<file path="src/rtl/vdp_vram_pkg.sv">
// Shared types for the CPU-side VRAM write scheduler: queued write entry,
// scheduler state encoding and the legacy-mode address increment helper.
package vdp_vram_pkg;

    localparam logic [16:0] WRAP14_MASK = 17'h03FFF;

    typedef struct packed {
        logic [16:0] addr;
        logic [7:0]  data;
    } vram_wr_entry_t;

    typedef enum logic [1:0] {
        ST_IDLE    = 2'd0,
        ST_WR_WAIT = 2'd1,
        ST_RD_WAIT = 2'd2
    } sched_state_t;

    // Legacy screen modes only carry bits[13:0]; the upper bits stay put.
    function automatic logic [16:0] vram_addr_inc(input logic [16:0] a,
                                                  input logic        wrap,
                                                  input logic [1:0]  k);
        logic [16:0] sum;
        sum = a + {15'd0, k};
        return wrap ? ((a & ~WRAP14_MASK) | (sum & WRAP14_MASK)) : sum;
    endfunction

endpackage

</file>
<file path="src/rtl/vram_req_fifo.sv">
// Synchronous FIFO of pending CPU VRAM writes. The head entry stays in the
// FIFO while its access is in flight and is popped only on the arbiter ack.
module vram_req_fifo
    import vdp_vram_pkg::*;
#(
    parameter int DEPTH = 4
) (
    input  logic           CLK21M,
    input  logic           RESET_N,
    input  logic           push,
    input  vram_wr_entry_t push_entry,
    input  logic           pop,
    output vram_wr_entry_t head,
    output logic           full,
    output logic           empty
);

    localparam int PTR_W = $clog2(DEPTH);

    logic [PTR_W-1:0] wr_ptr;
    logic [PTR_W-1:0] rd_ptr;
    logic [PTR_W:0]   count;
    vram_wr_entry_t   mem [DEPTH];

    always_ff @(posedge CLK21M or negedge RESET_N) begin
        if (!RESET_N) begin
            wr_ptr <= '0;
            rd_ptr <= '0;
            count  <= '0;
        end else begin
            if (push) wr_ptr <= wr_ptr + 1'b1;
            if (pop)  rd_ptr <= rd_ptr + 1'b1;
            case ({push, pop})
                2'b10:   count <= count + 1'b1;
                2'b01:   count <= count - 1'b1;
                default: count <= count;
            endcase
        end
    end

    always_ff @(posedge CLK21M) begin
        if (push) mem[wr_ptr] <= push_entry;
    end

    assign head  = mem[rd_ptr];
    assign full  = (count == (PTR_W+1)'(DEPTH));
    assign empty = (count == '0);

endmodule

</file>
<file path="src/rtl/vram_cpu_write_scheduler.sv">
// Buffers CPU port-0 VRAM writes/reads and hands them to the VRAM arbiter
// over the toggle req/ack handshake; owns the CPU VRAM address counter.
//
//  state      | meaning
//  -----------+----------------------------------------------------------
//  ST_IDLE    | no access outstanding; queued writes go before a read
//  ST_WR_WAIT | write request toggled, waiting for vram_wr_ack to match
//  ST_RD_WAIT | read request toggled, waiting for vram_rd_ack to match
module vram_cpu_write_scheduler
    import vdp_vram_pkg::*;
#(
    parameter int DEPTH  = 4,
    parameter int ADDR_W = 17
) (
    input  logic              CLK21M,
    input  logic              RESET_N,
    input  logic              cpu_wr_stb,
    input  logic [7:0]        cpu_wr_data,
    input  logic              cpu_rd_stb,
    input  logic              addr_set_stb,
    input  logic [ADDR_W-1:0] addr_set_val,
    input  logic              wrap_14,
    input  logic              clr_err,
    input  logic              vram_wr_ack,
    input  logic              vram_rd_ack,
    output logic              vram_wr_req,
    output logic              vram_rd_req,
    output logic [ADDR_W-1:0] vram_addr,
    output logic [7:0]        vram_wdata,
    output logic              rd_done,
    output logic              fifo_full,
    output logic              fifo_empty,
    output logic              err_overflow,
    output logic              err_rd_overrun
);

    sched_state_t      state;
    logic [ADDR_W-1:0] addr_cnt;
    logic [ADDR_W-1:0] rd_addr;
    logic              rd_pend;
    vram_wr_entry_t    head;
    vram_wr_entry_t    push_entry;
    logic              q_full;
    logic              q_empty;
    logic              wr_done;
    logic              rd_ack_hit;
    logic              rd_acc;
    logic              push;
    logic              ovf;

    assign wr_done    = (state == ST_WR_WAIT) && (vram_wr_ack == vram_wr_req);
    assign rd_ack_hit = (state == ST_RD_WAIT) && (vram_rd_ack == vram_rd_req);
    assign rd_acc     = cpu_rd_stb && !rd_pend;
    // The ack pop frees a slot in the same clock, so a full FIFO can still accept.
    assign push       = cpu_wr_stb && (!q_full || wr_done);
    assign ovf        = cpu_wr_stb && q_full && !wr_done;
    assign push_entry = '{addr: addr_cnt, data: cpu_wr_data};

    vram_req_fifo #(.DEPTH(DEPTH)) u_fifo (
        .CLK21M     (CLK21M),
        .RESET_N    (RESET_N),
        .push       (push),
        .push_entry (push_entry),
        .pop        (wr_done),
        .head       (head),
        .full       (q_full),
        .empty      (q_empty)
    );

    assign fifo_full  = q_full;
    assign fifo_empty = q_empty && (state != ST_WR_WAIT);

    always_ff @(posedge CLK21M or negedge RESET_N) begin
        if (!RESET_N) begin
            addr_cnt       <= '0;
            rd_addr        <= '0;
            rd_pend        <= 1'b0;
            err_overflow   <= 1'b0;
            err_rd_overrun <= 1'b0;
        end else begin
            if (addr_set_stb)
                addr_cnt <= addr_set_val;
            else
                addr_cnt <= vram_addr_inc(addr_cnt, wrap_14, {1'b0, cpu_wr_stb} + {1'b0, rd_acc});

            // A read issued with a write in the same clock targets the address after it.
            if (rd_acc) begin
                rd_pend <= 1'b1;
                rd_addr <= vram_addr_inc(addr_cnt, wrap_14, {1'b0, cpu_wr_stb});
            end else if (rd_ack_hit) begin
                rd_pend <= 1'b0;
            end

            if (ovf)          err_overflow <= 1'b1;
            else if (clr_err) err_overflow <= 1'b0;

            if (cpu_rd_stb && rd_pend) err_rd_overrun <= 1'b1;
            else if (clr_err)          err_rd_overrun <= 1'b0;
        end
    end

    always_ff @(posedge CLK21M or negedge RESET_N) begin
        if (!RESET_N) begin
            state       <= ST_IDLE;
            vram_wr_req <= 1'b0;
            vram_rd_req <= 1'b0;
            vram_addr   <= '0;
            vram_wdata  <= '0;
            rd_done     <= 1'b0;
        end else begin
            rd_done <= 1'b0;
            case (state)
                ST_IDLE: begin
                    if (!q_empty) begin
                        vram_addr   <= head.addr;
                        vram_wdata  <= head.data;
                        vram_wr_req <= ~vram_wr_req;
                        state       <= ST_WR_WAIT;
                    end else if (rd_pend) begin
                        vram_addr   <= rd_addr;
                        vram_rd_req <= ~vram_rd_req;
                        state       <= ST_RD_WAIT;
                    end
                end
                ST_WR_WAIT: begin
                    if (wr_done) state <= ST_IDLE;
                end
                ST_RD_WAIT: begin
                    if (rd_ack_hit) begin
                        rd_done <= 1'b1;
                        state   <= ST_IDLE;
                    end
                end
                default: state <= ST_IDLE;
            endcase
        end
    end

endmodule

</file>
<file path="config.mk">
export PLATFORM = asap7
export DESIGN_NAME = vram_cpu_write_scheduler
export DESIGN_NICKNAME = d
export VERILOG_FILES = /design/src/rtl/vdp_vram_pkg.sv /design/src/rtl/vram_req_fifo.sv /design/src/rtl/vram_cpu_write_scheduler.sv
export SDC_FILE = /design/constraint.sdc
export NUM_CORES = 1
export LEC_CHECK = 0
export ABC_CLOCK_PERIOD_IN_PS = 330
export CORE_MARGIN = 1.2
export CORE_UTILIZATION = 59
export CORNER = BC
export CTS_BUF_LIST = BUFx8_ASAP7_75t_R
export DETAILED_ROUTE_END_ITERATION = 8
export DONT_BUFFER_PORTS = 1
export PLACE_DENSITY = 0.8
export SLEW_MARGIN = 15
export SYNTH_ARGS = -nofsm -noshare
export SYNTH_HDL_FRONTEND = slang
export SYNTH_SLANG_ARGS = --single-unit
</file>
<file path="constraint.sdc">
# times in ps, capacitances in fF
create_clock -name CLK21M -period 330 [get_ports CLK21M]
set_clock_uncertainty 15 [all_clocks]
set_input_delay 66 -clock CLK21M [delete_from_list [all_inputs] [get_ports CLK21M]]
set_output_delay 66 -clock CLK21M [all_outputs]
set_load 5 [all_outputs]
</file>
-- Word level (Yosys, flattened, before mapping)
Memory sizes are Yosys's and may differ from the RTL's.
Index checks and enable logic that the tools add are counted.
- register bits after elaboration: 74
- RAM bits: 100
- input port bits: 34
- output and inout bits: 32
- logic and storage cells: 81
- memories: 1
- memories (name ; depth ; width ; rd ports ; clocked after Yosys merged registers in ; wr ports ; line ; RTL):
    u_fifo.mem ; 4 ; 25 ; 1 ; 0 ; 1 ; vram_req_fifo.sv:23 ; vram_wr_entry_t mem [DEPTH];
- $add $sub $neg: 7
- equality and inequality tests: 12
- mux-type cells: 20
- bitwise operators: 5
- reductions and logical operators: 22
- operator list (operator ; count):
    $mux 17 ; 5
    $or 17x14->17 ; 2
    $add 17x1->17 ; 1
    $add 17x2->17 ; 1
    $mux 1 ; 9
    $logic_and 1x1->1 ; 8
    $mux 2 ; 4
    $reduce_bool 2->1 ; 4
    $pmux 2 s3 ; 1
    $pmux 3 s2 ; 1
    $reduce_and 3->1 ; 2
    $add 2x1->2 const B ; 2
    $eq 2x1->1 const B ; 2
    $eq 2x2->1 const B ; 2
    $ne 2x1->1 const B ; 2
    $ne 2x2->1 const B ; 2
    $reduce_and 2->1 ; 2
    $add 3x1->3 const B ; 1
    $eq 3x3->1 const B ; 1
    $logic_not 1->1 ; 3
    $logic_not 3->1 ; 1
    $ne 3x3->1 const B ; 1
    $not 1->1 ; 3
    $sub 3x1->3 const B ; 1
    other kinds (4) ; 5

-- Logic depth before layout (Yosys ltp)
Gate-level depths: netlist (run 1).
- depth in word-level cells: 7
- mapped depth: 10
- depth with buffers taken out: 7

-- Modules after synthesis
From an unflattened synthesis (run 1), not the netlist that was laid out.
- cell total of the unflattened synthesis: 958
- area total of the unflattened synthesis: 127.065 sq um
- modules (own cells, without submodules) (module ; instances ; cells an instance ; area each (sq um) ; seq. area each (sq um)):
    vram_req_fifo ; 1 ; 551 ; 70.348 ; 31.814
    vram_cpu_write_scheduler ; 1 ; 407 ; 56.716 ; 25.398

-- Least setup slack after synthesis (run 1)
No wires, ideal clock.
- path kind: input to register
- start: input port cpu_rd_stb
- end: register addr_cnt[13]
- arrival time: 291.8 ps
- setup slack: 8.4 ps
- stages on the path: 9
- path through: NAND2x1 INVx1 BUFx2 FAx1 OR5x1 BUFx2 OR3x1 XOR2x2 AO21x1
- word-level cells in the longest chain between the ends: 6
- RTL lines (element ; line ; RTL):
    start, declared ; vram_cpu_write_scheduler.sv:19 ; input logic cpu_rd_stb,
    $logic_and 1x1->1 * ; vram_cpu_write_scheduler.sv:53 ; assign rd_acc = cpu_rd_stb && !rd_pend;
    net rd_acc ; vram_cpu_write_scheduler.sv:47 ; logic rd_acc;
    $add 1x1->2 * ; vram_cpu_write_scheduler.sv:84 ; addr_cnt <= vram_addr_inc(addr_cnt, wrap_14, {1'b0, cpu_wr_stb} + {1'b0, rd_acc});
    $add 17x2->17 * ; vdp_vram_pkg.sv:23 ; sum = a + {15'd0, k};
    $or 17x14->17 ; vdp_vram_pkg.sv:24 ; return wrap ? ((a & ~WRAP14_MASK) | (sum & WRAP14_MASK)) : sum;
    $mux 17 * ; vdp_vram_pkg.sv:24 ;
    $mux 17 * ; vram_cpu_write_scheduler.sv:81 ; if (addr_set_stb)
    end signal, assigned ; vram_cpu_write_scheduler.sv:82 ; addr_cnt <= addr_set_val;
    end signal, assigned ; vram_cpu_write_scheduler.sv:84 ;
    end, declared ; vram_cpu_write_scheduler.sv:38 ; logic [ADDR_W-1:0] addr_cnt;
Mark *: on every way through the listed nets, which the timed path passes. The rest lies on a longest branch.
A chain may end at the register's enable or synchronous reset.

-- Worst setup path after layout (run 1)
- start: register state[0]
- end: memory u_fifo.mem[0][24] (netlist bit)
- word-level cells in the longest chain between the ends: 6
- RTL lines (element ; line ; RTL):
    start, declared ; vram_cpu_write_scheduler.sv:37 ; sched_state_t state;
    start signal, assigned ; vram_cpu_write_scheduler.sv:104 ; state <= ST_IDLE;
    start signal, assigned ; vram_cpu_write_scheduler.sv:118 ; state <= ST_WR_WAIT;
    start signal, assigned ; vram_cpu_write_scheduler.sv:122 ; state <= ST_RD_WAIT;
    $eq 2x1->1 ; vram_cpu_write_scheduler.sv:51 ; assign wr_done = (state == ST_WR_WAIT) && (vram_wr_ack == vram_wr_req);
    $logic_and 1x1->1 ; vram_cpu_write_scheduler.sv:51 ;
    $logic_or 1x1->1 ; vram_cpu_write_scheduler.sv:55 ; assign push = cpu_wr_stb && (!q_full || wr_done);
    $logic_and 1x1->1 ; vram_cpu_write_scheduler.sv:55 ;
    $mux 1 ; vram_req_fifo.sv:42 ; if (push) mem[wr_ptr] <= push_entry;
    $mux 1 (implied by the code) ; vram_req_fifo.sv:42 ;
    end, declared ; vram_req_fifo.sv:23 ;
No other way between the ends.

==> results.md, run 1 <==
- CP Class: reg2reg
- CP startpoint: state[0]
- GR Overflow Total: 0
- Power Density: 32200 nW/um^2
- Via Count: 8913
- Final Hold Vio Count: 0
- Share of cells above drive strength 1: 0.263
- Post-place instance area: 132 um^2
- Root Buffer: BUFx8
- Hold slack: 2.66 ps
- LEAKAGE: 74.0 nW
- Post-CTS Repair Setup Buffers: 0
- Ys async rst share: 0.425
- Layout area overhead: 5.83%
- RSZ-0062 raised after global routing: no
- Largest net degree at the start of global routing: 75
- Placeable Area: 216 um^2
- Commonest non-fill, non-tap cell in the layout: INVx1
- Die height: 17.3 um
- Most frequent cells in the layout: INVx1, DFFHQNx1, DFFASRHQNx1, TIEHIx1, OA211x2
- Initial core utilization: 0.606
- Yosys reg bits: 174
- Layout net count: 1019
- Startpoint Class: flip-flop
- Post-DRT Antenna Nets: 0
- Worst-Skew Late Latency: 49 ps
- Syn Inst Count: 943
- Die Footprint: 299 um^2
- DR WL/cell: 2.36 um
- Port buffer count: 0
- Routed wire length: 2610 um
- Hold Path Class: in2reg
- Total track usage: 0.104
- Worst slew pin tran: 128 ps
- Critical R2R Launch: state[0]
- DP Wirelength: 1760 um
- Syn_area_per_cell: 0.139 um^2
- Crit-path max FO: 19
- Number of remaining DRC errors: 0
- Max clock buf depth: 2
- Seq/Total Area, Yosys: 0.437
- FP Rows: 54
- Status: finished clean
- Synthesized area: 131 um^2
- CTS Sinks: 174
- Fmax: 3690 MHz
- Unique masters post-synth: 41
- DR iter-0 viols: 233
- Synth Flop Type: DFFHQNx1
- Internal power: 0.00268 W
- Vias in the first global route: 7437
- Clk pin slew, worst setup/hold paths: 15 ps
- Die X-Extent: 17.3 um
- Peak supply drop: 9.69 mV
- Seq pwr share: 0.386
- Combinational share of power: 0.483
- Net Sw Frac: 0.400
- Reg2reg setup slack: 59 ps
- IO Count: 66
- Crit path required time: 352 ps
- Setup crit end: u_fifo.mem[0][24]
- CTS tree: done
- Critical path arrival: 293 ps
- Cts bufs inserted: 17
- Tmin final: 271 ps
- Synth warn: 1
- Clk pwr share: 0.132
- Max Transition Viols Final: 0
- CTS H-tree lvls: 4
- Max cap viols: 0
- Worst R2R Path Depth: 6
- Post-route cell area: 138 um^2
- Routed vias/inst: 8.07
- Gpl congestion: 0.605
- P_sw: 0.00178 W
- Fin crit share: 0.821
- Slew headroom: 0.599
- Crit end category: flip-flop
- FF-to-FF End: u_fifo.mem[0][24]
- First-pass GRT wire length: 3990 um
- Overall Power: 0.00446 W
- Pre-antenna DRT Iters: 6
- N_diodes: 0
- Final setup fails: 0
- TNS Setup: 0 ps
- CTS resizes: 0
## worst max-delay path: stages, from the launching register on
cell	delay, ps
DFFASRHQNx1	61
INVx1	18
AND3x1	35
BUFx3	27
OAI21x1	48
BUFx3	38
AOI22x1	12
## sequential cells by signal (all words and copies together) (netlist names)
name / flops
state: 2
err_overflow: 1
rd_pend: 1
vram_wr_req: 1
vram_wdata: 8
err_rd_overrun: 1
u_fifo.wr_ptr: 2
u_fifo.mem: 100
addr_cnt: 17
vram_rd_req: 1
u_fifo.rd_ptr: 2
u_fifo.count: 3
vram_addr: 17
rd_done: 1
rd_addr: 17
## through the flow
stage | instances | setup slack [ps] | util
global route | 1105 | 52.5 | 0.642
floorplan | 1016 | 8.43 | -
global placement | 1061 | 57.6 | 0.613
CTS | 1101 | 62.1 | 0.638
detailed placement | 1061 | 54.2 | 0.613
finish | 1105 | 59.2 | 0.642
## layer usage
| layer | global-route usage | vias up | part of all wire | wire length, um |
|---|---|---|---|---|
| M1 | - | 3286 | - | - |
| M2 | 0.252 | 4879 | 0.36 | 938 |
| M3 | 0.206 | 676 | 0.49 | 1270 |
| M4 | 0.0256 | 72 | 0.12 | 321 |
| M5 | 0.0251 | 0 | 0.028 | 74 |
| M6 | 0 | 0 | 0 | 0 |
| M7 | 0 | - | 0 | 0 |
## worst min-delay path by stage
stage / start / end / slack, ps / depth (start not counted)
floorplan: u_fifo.mem[3][14] / u_fifo.mem[3][14] / 19 / 1
global placement: u_fifo.mem[3][15] / u_fifo.mem[3][15] / 20 / 1
detailed placement: u_fifo.mem[2][15] / u_fifo.mem[2][15] / 20 / 1
CTS: addr_set_val[12] / addr_cnt[12] / 0.6 / 1
global route: addr_set_stb / addr_cnt[7] / 0.2 / 1
finish: addr_set_stb / addr_cnt[7] / 3 / 1
## cell type report
type	count	area (um^2)
inverter	117	5.13
multi-input combinational	556	60.7
clock buffer	17	2.97
clock inverter	15	1.81
fill	1086	77.3
sequential	174	57.2
timing repair buffer	44	4.29
tap	108	3.15
tie	74	3.24
## power by group through the flow
stage          Sequential, W  Clock (W)  Combinational [W]
2_1_floorplan        0.00168          0            0.00203
3_3_place_gp         0.00174          0            0.00211
3_5_place_dp         0.00174          0            0.00213
4_1_cts              0.00172   0.000587            0.00214
5_1_grt              0.00174   0.000610            0.00224
6_report             0.00172   0.000588            0.00215
## logic make-up (layout without fill, tap and decap cells)
logic type	after synthesis	in the layout	synth area share
AO/OA/AOI/OAI	275	275	0.256
AND/OR/NAND/NOR	256	256	0.177
buffers and inverters	212	193	0.0987
flip-flops	174	174	0.437
XOR/XNOR	24	24	0.0295
adder cells (fa/ha/maj)	1	1	0.00156
other	1	74	0.000334
## synthesized netlist by cell type (5+ instances only)
| library cell | count | area share |
|---|---|---|
| OA211x2 | 73 | 0.065 |
| AND3x1 | 40 | 0.027 |
| BUFx3 | 17 | 0.011 |
| OR4x1 | 10 | 0.0078 |
| AOI22x1 | 56 | 0.062 |
| OA21x2 | 11 | 0.0086 |
| OAI21x1 | 33 | 0.029 |
| OR5x1 | 7 | 0.0062 |
| AO32x1 | 50 | 0.045 |
| NOR2x1 | 17 | 0.011 |
| NAND2x1 | 60 | 0.040 |
| DFFHQNx1 | 100 | 0.22 |
| XOR2x2 | 13 | 0.016 |
| INVx1 | 116 | 0.039 |
| AO21x1 | 26 | 0.017 |
| AOI21x1 | 15 | 0.013 |
| AND2x2 | 63 | 0.042 |
| BUFx2 | 68 | 0.038 |
| XNOR2x2 | 10 | 0.012 |
| OR3x1 | 45 | 0.030 |
| DFFASRHQNx1 | 74 | 0.21 |
| BUFx6f | 6 | 0.0067 |
| OR2x2 | 5 | 0.0033 |
## timing repair
action	CTS	global route
hold endpoints to repair	81	2
hold buffers	8	2
endpoints found under the setup margin	0	0
Power figures use the tool's default switching activity.
==> run 2: changes to the inputs <==
- ABC_CLOCK_PERIOD_IN_PS: 330 -> 230
- clock period: 330 -> 230 ps (I/O delays scaled with it)
==> run 2 against run 1 <==
Effect of this change: critical endpoint is now fifo_empty; largest cell class unchanged; count of clock-buffer cells in the layout up 2; sequential power up 41%; die area unchanged; core utilization up 3.5 points; first-iteration DRC count up 11%; flip-flop and latch count unchanged.
==> results.md, run 2 (synthesized netlist as in run 1, its figures left out) <==
- Status: finished clean
- Vias in the first global route: 8230 (+11%)
- Total track usage: 0.112 (+0.00761)
- Crit path required time: 169 ps (-183 ps)
- Cts bufs inserted: 17 (unchanged)
- Worst-Skew Late Latency: 50 ps (about the same)
- IO Count: 66 (unchanged)
- Via Count: 9236 (+3.6%)
- Routed M2 length: 937 um (-0.11%)
- Power Density: 45600 nW/um^2 (+41%)
- LEAKAGE: 80.4 nW (+8.6%)
- Worst slew pin tran: 252 ps (+124 ps)
- Share of cells above drive strength 1: 0.323 (+0.0603)
- HP Start: clr_err
- Internal power: 0.00403 W (+50%)
- Slew headroom: 0.211 (-0.388)
- Setup slack at placement: 5.84 ps (-48.4 ps)
- Fmax: 4390 MHz
- RSZ-0062 raised after global routing: yes
- Combinational share of power: 0.504 (+0.021)
- FP Rows: 54 (unchanged)
- Final Hold Vio Count: 0 (unchanged)
- Hold Path Class: in2reg
- Post-DRT Antenna Nets: 0 (unchanged)
- Die X-Extent: 17.3 um (unchanged)
- Routed wire length: 2770 um (+6.1%)
- Number of remaining DRC errors: 0 (unchanged)
- Final setup fails: 0 (unchanged)
- Root Buffer: BUFx8
- P_sw: 0.00263 W (+47%)
- Pre-antenna DRT Iters: 4 (-2)
- Max cap viols: 0 (unchanged)
- Clk pin slew, worst setup/hold paths: 15 ps (about the same)
- Die Footprint: 299 um^2 (unchanged)
- Hold slack: 1.57 ps (-1.09 ps)
- N_diodes: 0 (unchanged)
- Inst Count DP: 1098 (+3.5%)
- Worst path cell trace: AND3x4 > BUFx6f > OA21x2
- Max stage delay on crit path: 55 ps (-6 ps)
- Initial core utilization: 0.606 (unchanged)
- Seq pwr share: 0.364 (-0.022)
- Largest net degree at the start of global routing: 75 (unchanged)
- Net Sw Frac: 0.395 (-0.00530)
- DR iter-0 viols: 258 (+11%)
- WL M3: 1390 um (+9.5%)
- Crit-path leading delay family: flip-flops
- Placeable Area: 216 um^2 (unchanged)
- Gpl congestion: 0.576 (-4.7%)
- Max clock buf depth: 2 (unchanged)
- Max Transition Viols Final: 0 (unchanged)
- First-pass GRT wire length: 4300 um (+7.9%)
- GR Overflow Total: 0 (unchanged)
- Worst path slowest cell: DFFASRHQNx1
- Startpoint Class: flip-flop
- Peak supply drop: 15.0 mV (+55%)
- Layout net count: 1099 (+7.9%)
- Final worst slack: 2.42 ps (-56.7 ps)
- Port buffer count: 0 (unchanged)
- Critical path arrival: 167 ps (-127 ps)
- Layout area overhead: 11.6%
- Commonest non-fill, non-tap cell in the layout: INVx1
- CTS tree: done
- Largest Register: u_fifo.mem
- Clk pwr share: 0.131 (about the same)
- DP Wirelength: 1890 um (+7.3%)
- CTS Sinks: 174 (unchanged)
- CP startpoint: u_fifo.count[2]
- Crit end category: output pin
- DR WL/cell: 2.33 um (-1.0%)
- Tmin final: 228 ps
- M4 routed WL: 367 um (+14%)
- Reg2reg setup slack: 4 ps (-55 ps)
- WP buf/inv: 1 (-2)
- Routed vias/inst: 7.79 (-3.4%)
- Largest register FFs: 100 (unchanged)
- Fin crit share: 0.989
- Non-Filler Instances: 1185 (+7.2%)
- Overall Power: 0.00665 W (+49%)
- CTS H-tree lvls: 4 (unchanged)
- Crit-path max FO: 4 (-15)
- Die height: 17.3 um (unchanged)
- Most frequent cells in the layout: INVx1, DFFHQNx1, DFFASRHQNx1, TIEHIx1, OA211x2
- Critical R2R Launch: rd_pend
- CP Class: reg2out
[run 2: cell count changes in the layout (fill, tap and decap cells not counted), moves of 2 or more]
cell	previous run	this run
BUFx3	30	65
BUFx8	17	19
INVx2	2	4
BUFx6f	2	13
INVx1	117	114
INVx5	5	3
BUFx16f	2	0
CKINVDCx5p33	1	4
BUFx2	10	46
[run 2: final timing paths]
path                                      to  cells past startpoint
max                               fifo_empty                      3
min reg2reg                u_fifo.mem[2][23]                      1
max in group asynchronous        addr_cnt[3]                      1
min in group asynchronous       vram_addr[2]                      1
max reg2reg                     addr_cnt[15]                      7
min                             err_overflow                      3
[run 2: power groups by stage]
stage / sequential, W / combinational [W] / clock, W
after global routing: 0.00245 / 0.00349 / 0.000907
final: 0.00242 / 0.00336 / 0.000875
after global placement: 0.00245 / 0.00321 / 0
after CTS: 0.00243 / 0.00332 / 0.000874
after detailed placement: 0.00246 / 0.00324 / 0
after floorplan: 0.00241 / 0.00291 / 0
[run 2: final cells by class]
class | count | area [um^2]
tap | 108 | 3.15
timing repair buffer | 124 | 10.9
clock inverter | 13 | 2.07
tie | 74 | 3.24
fill | 1051 | 69.8
inverter | 117 | 5.19
multi-input combinational | 556 | 60.8
clock buffer | 19 | 3.32
sequential | 174 | 57.2
[run 2: layer usage]
metal  track usage  share of wire  vias to the layer above
M1               -              -                     3446
M2           0.261           0.34                     5042
M3           0.232           0.50                      678
M4          0.0299           0.13                       70
M5          0.0211          0.024                        0
M6               0              0                        0
M7               0              0                        -
[run 2: timing repair]
action	in CTS	in global routing
gates resized for setup	6	1
setup buffers	4	5
gates cloned	1	0
pin swaps	0	1
hold buffers	45	0
hold endpoints to repair	126	0
setup endpoints to repair	2	3
[run 2: worst register-to-register path, stage by stage (launching register included)]
cell and delay (ps):
DFFASRHQNx1 49, NAND2x2 11, INVx4 7, FAx1 20
OR3x2 36, OR2x2 24, OR5x1 33, OA211x2 26
[run 2: through the flow]
step            util  TNS [ps]  instance area (um^2)
2_1_floorplan      -      -281                   134
3_3_place_gp   0.631         0                   136
3_5_place_dp   0.631         0                   136
4_1_cts        0.675         0                   146
5_1_grt        0.677     -1.82                   146
6_report       0.677         0                   146
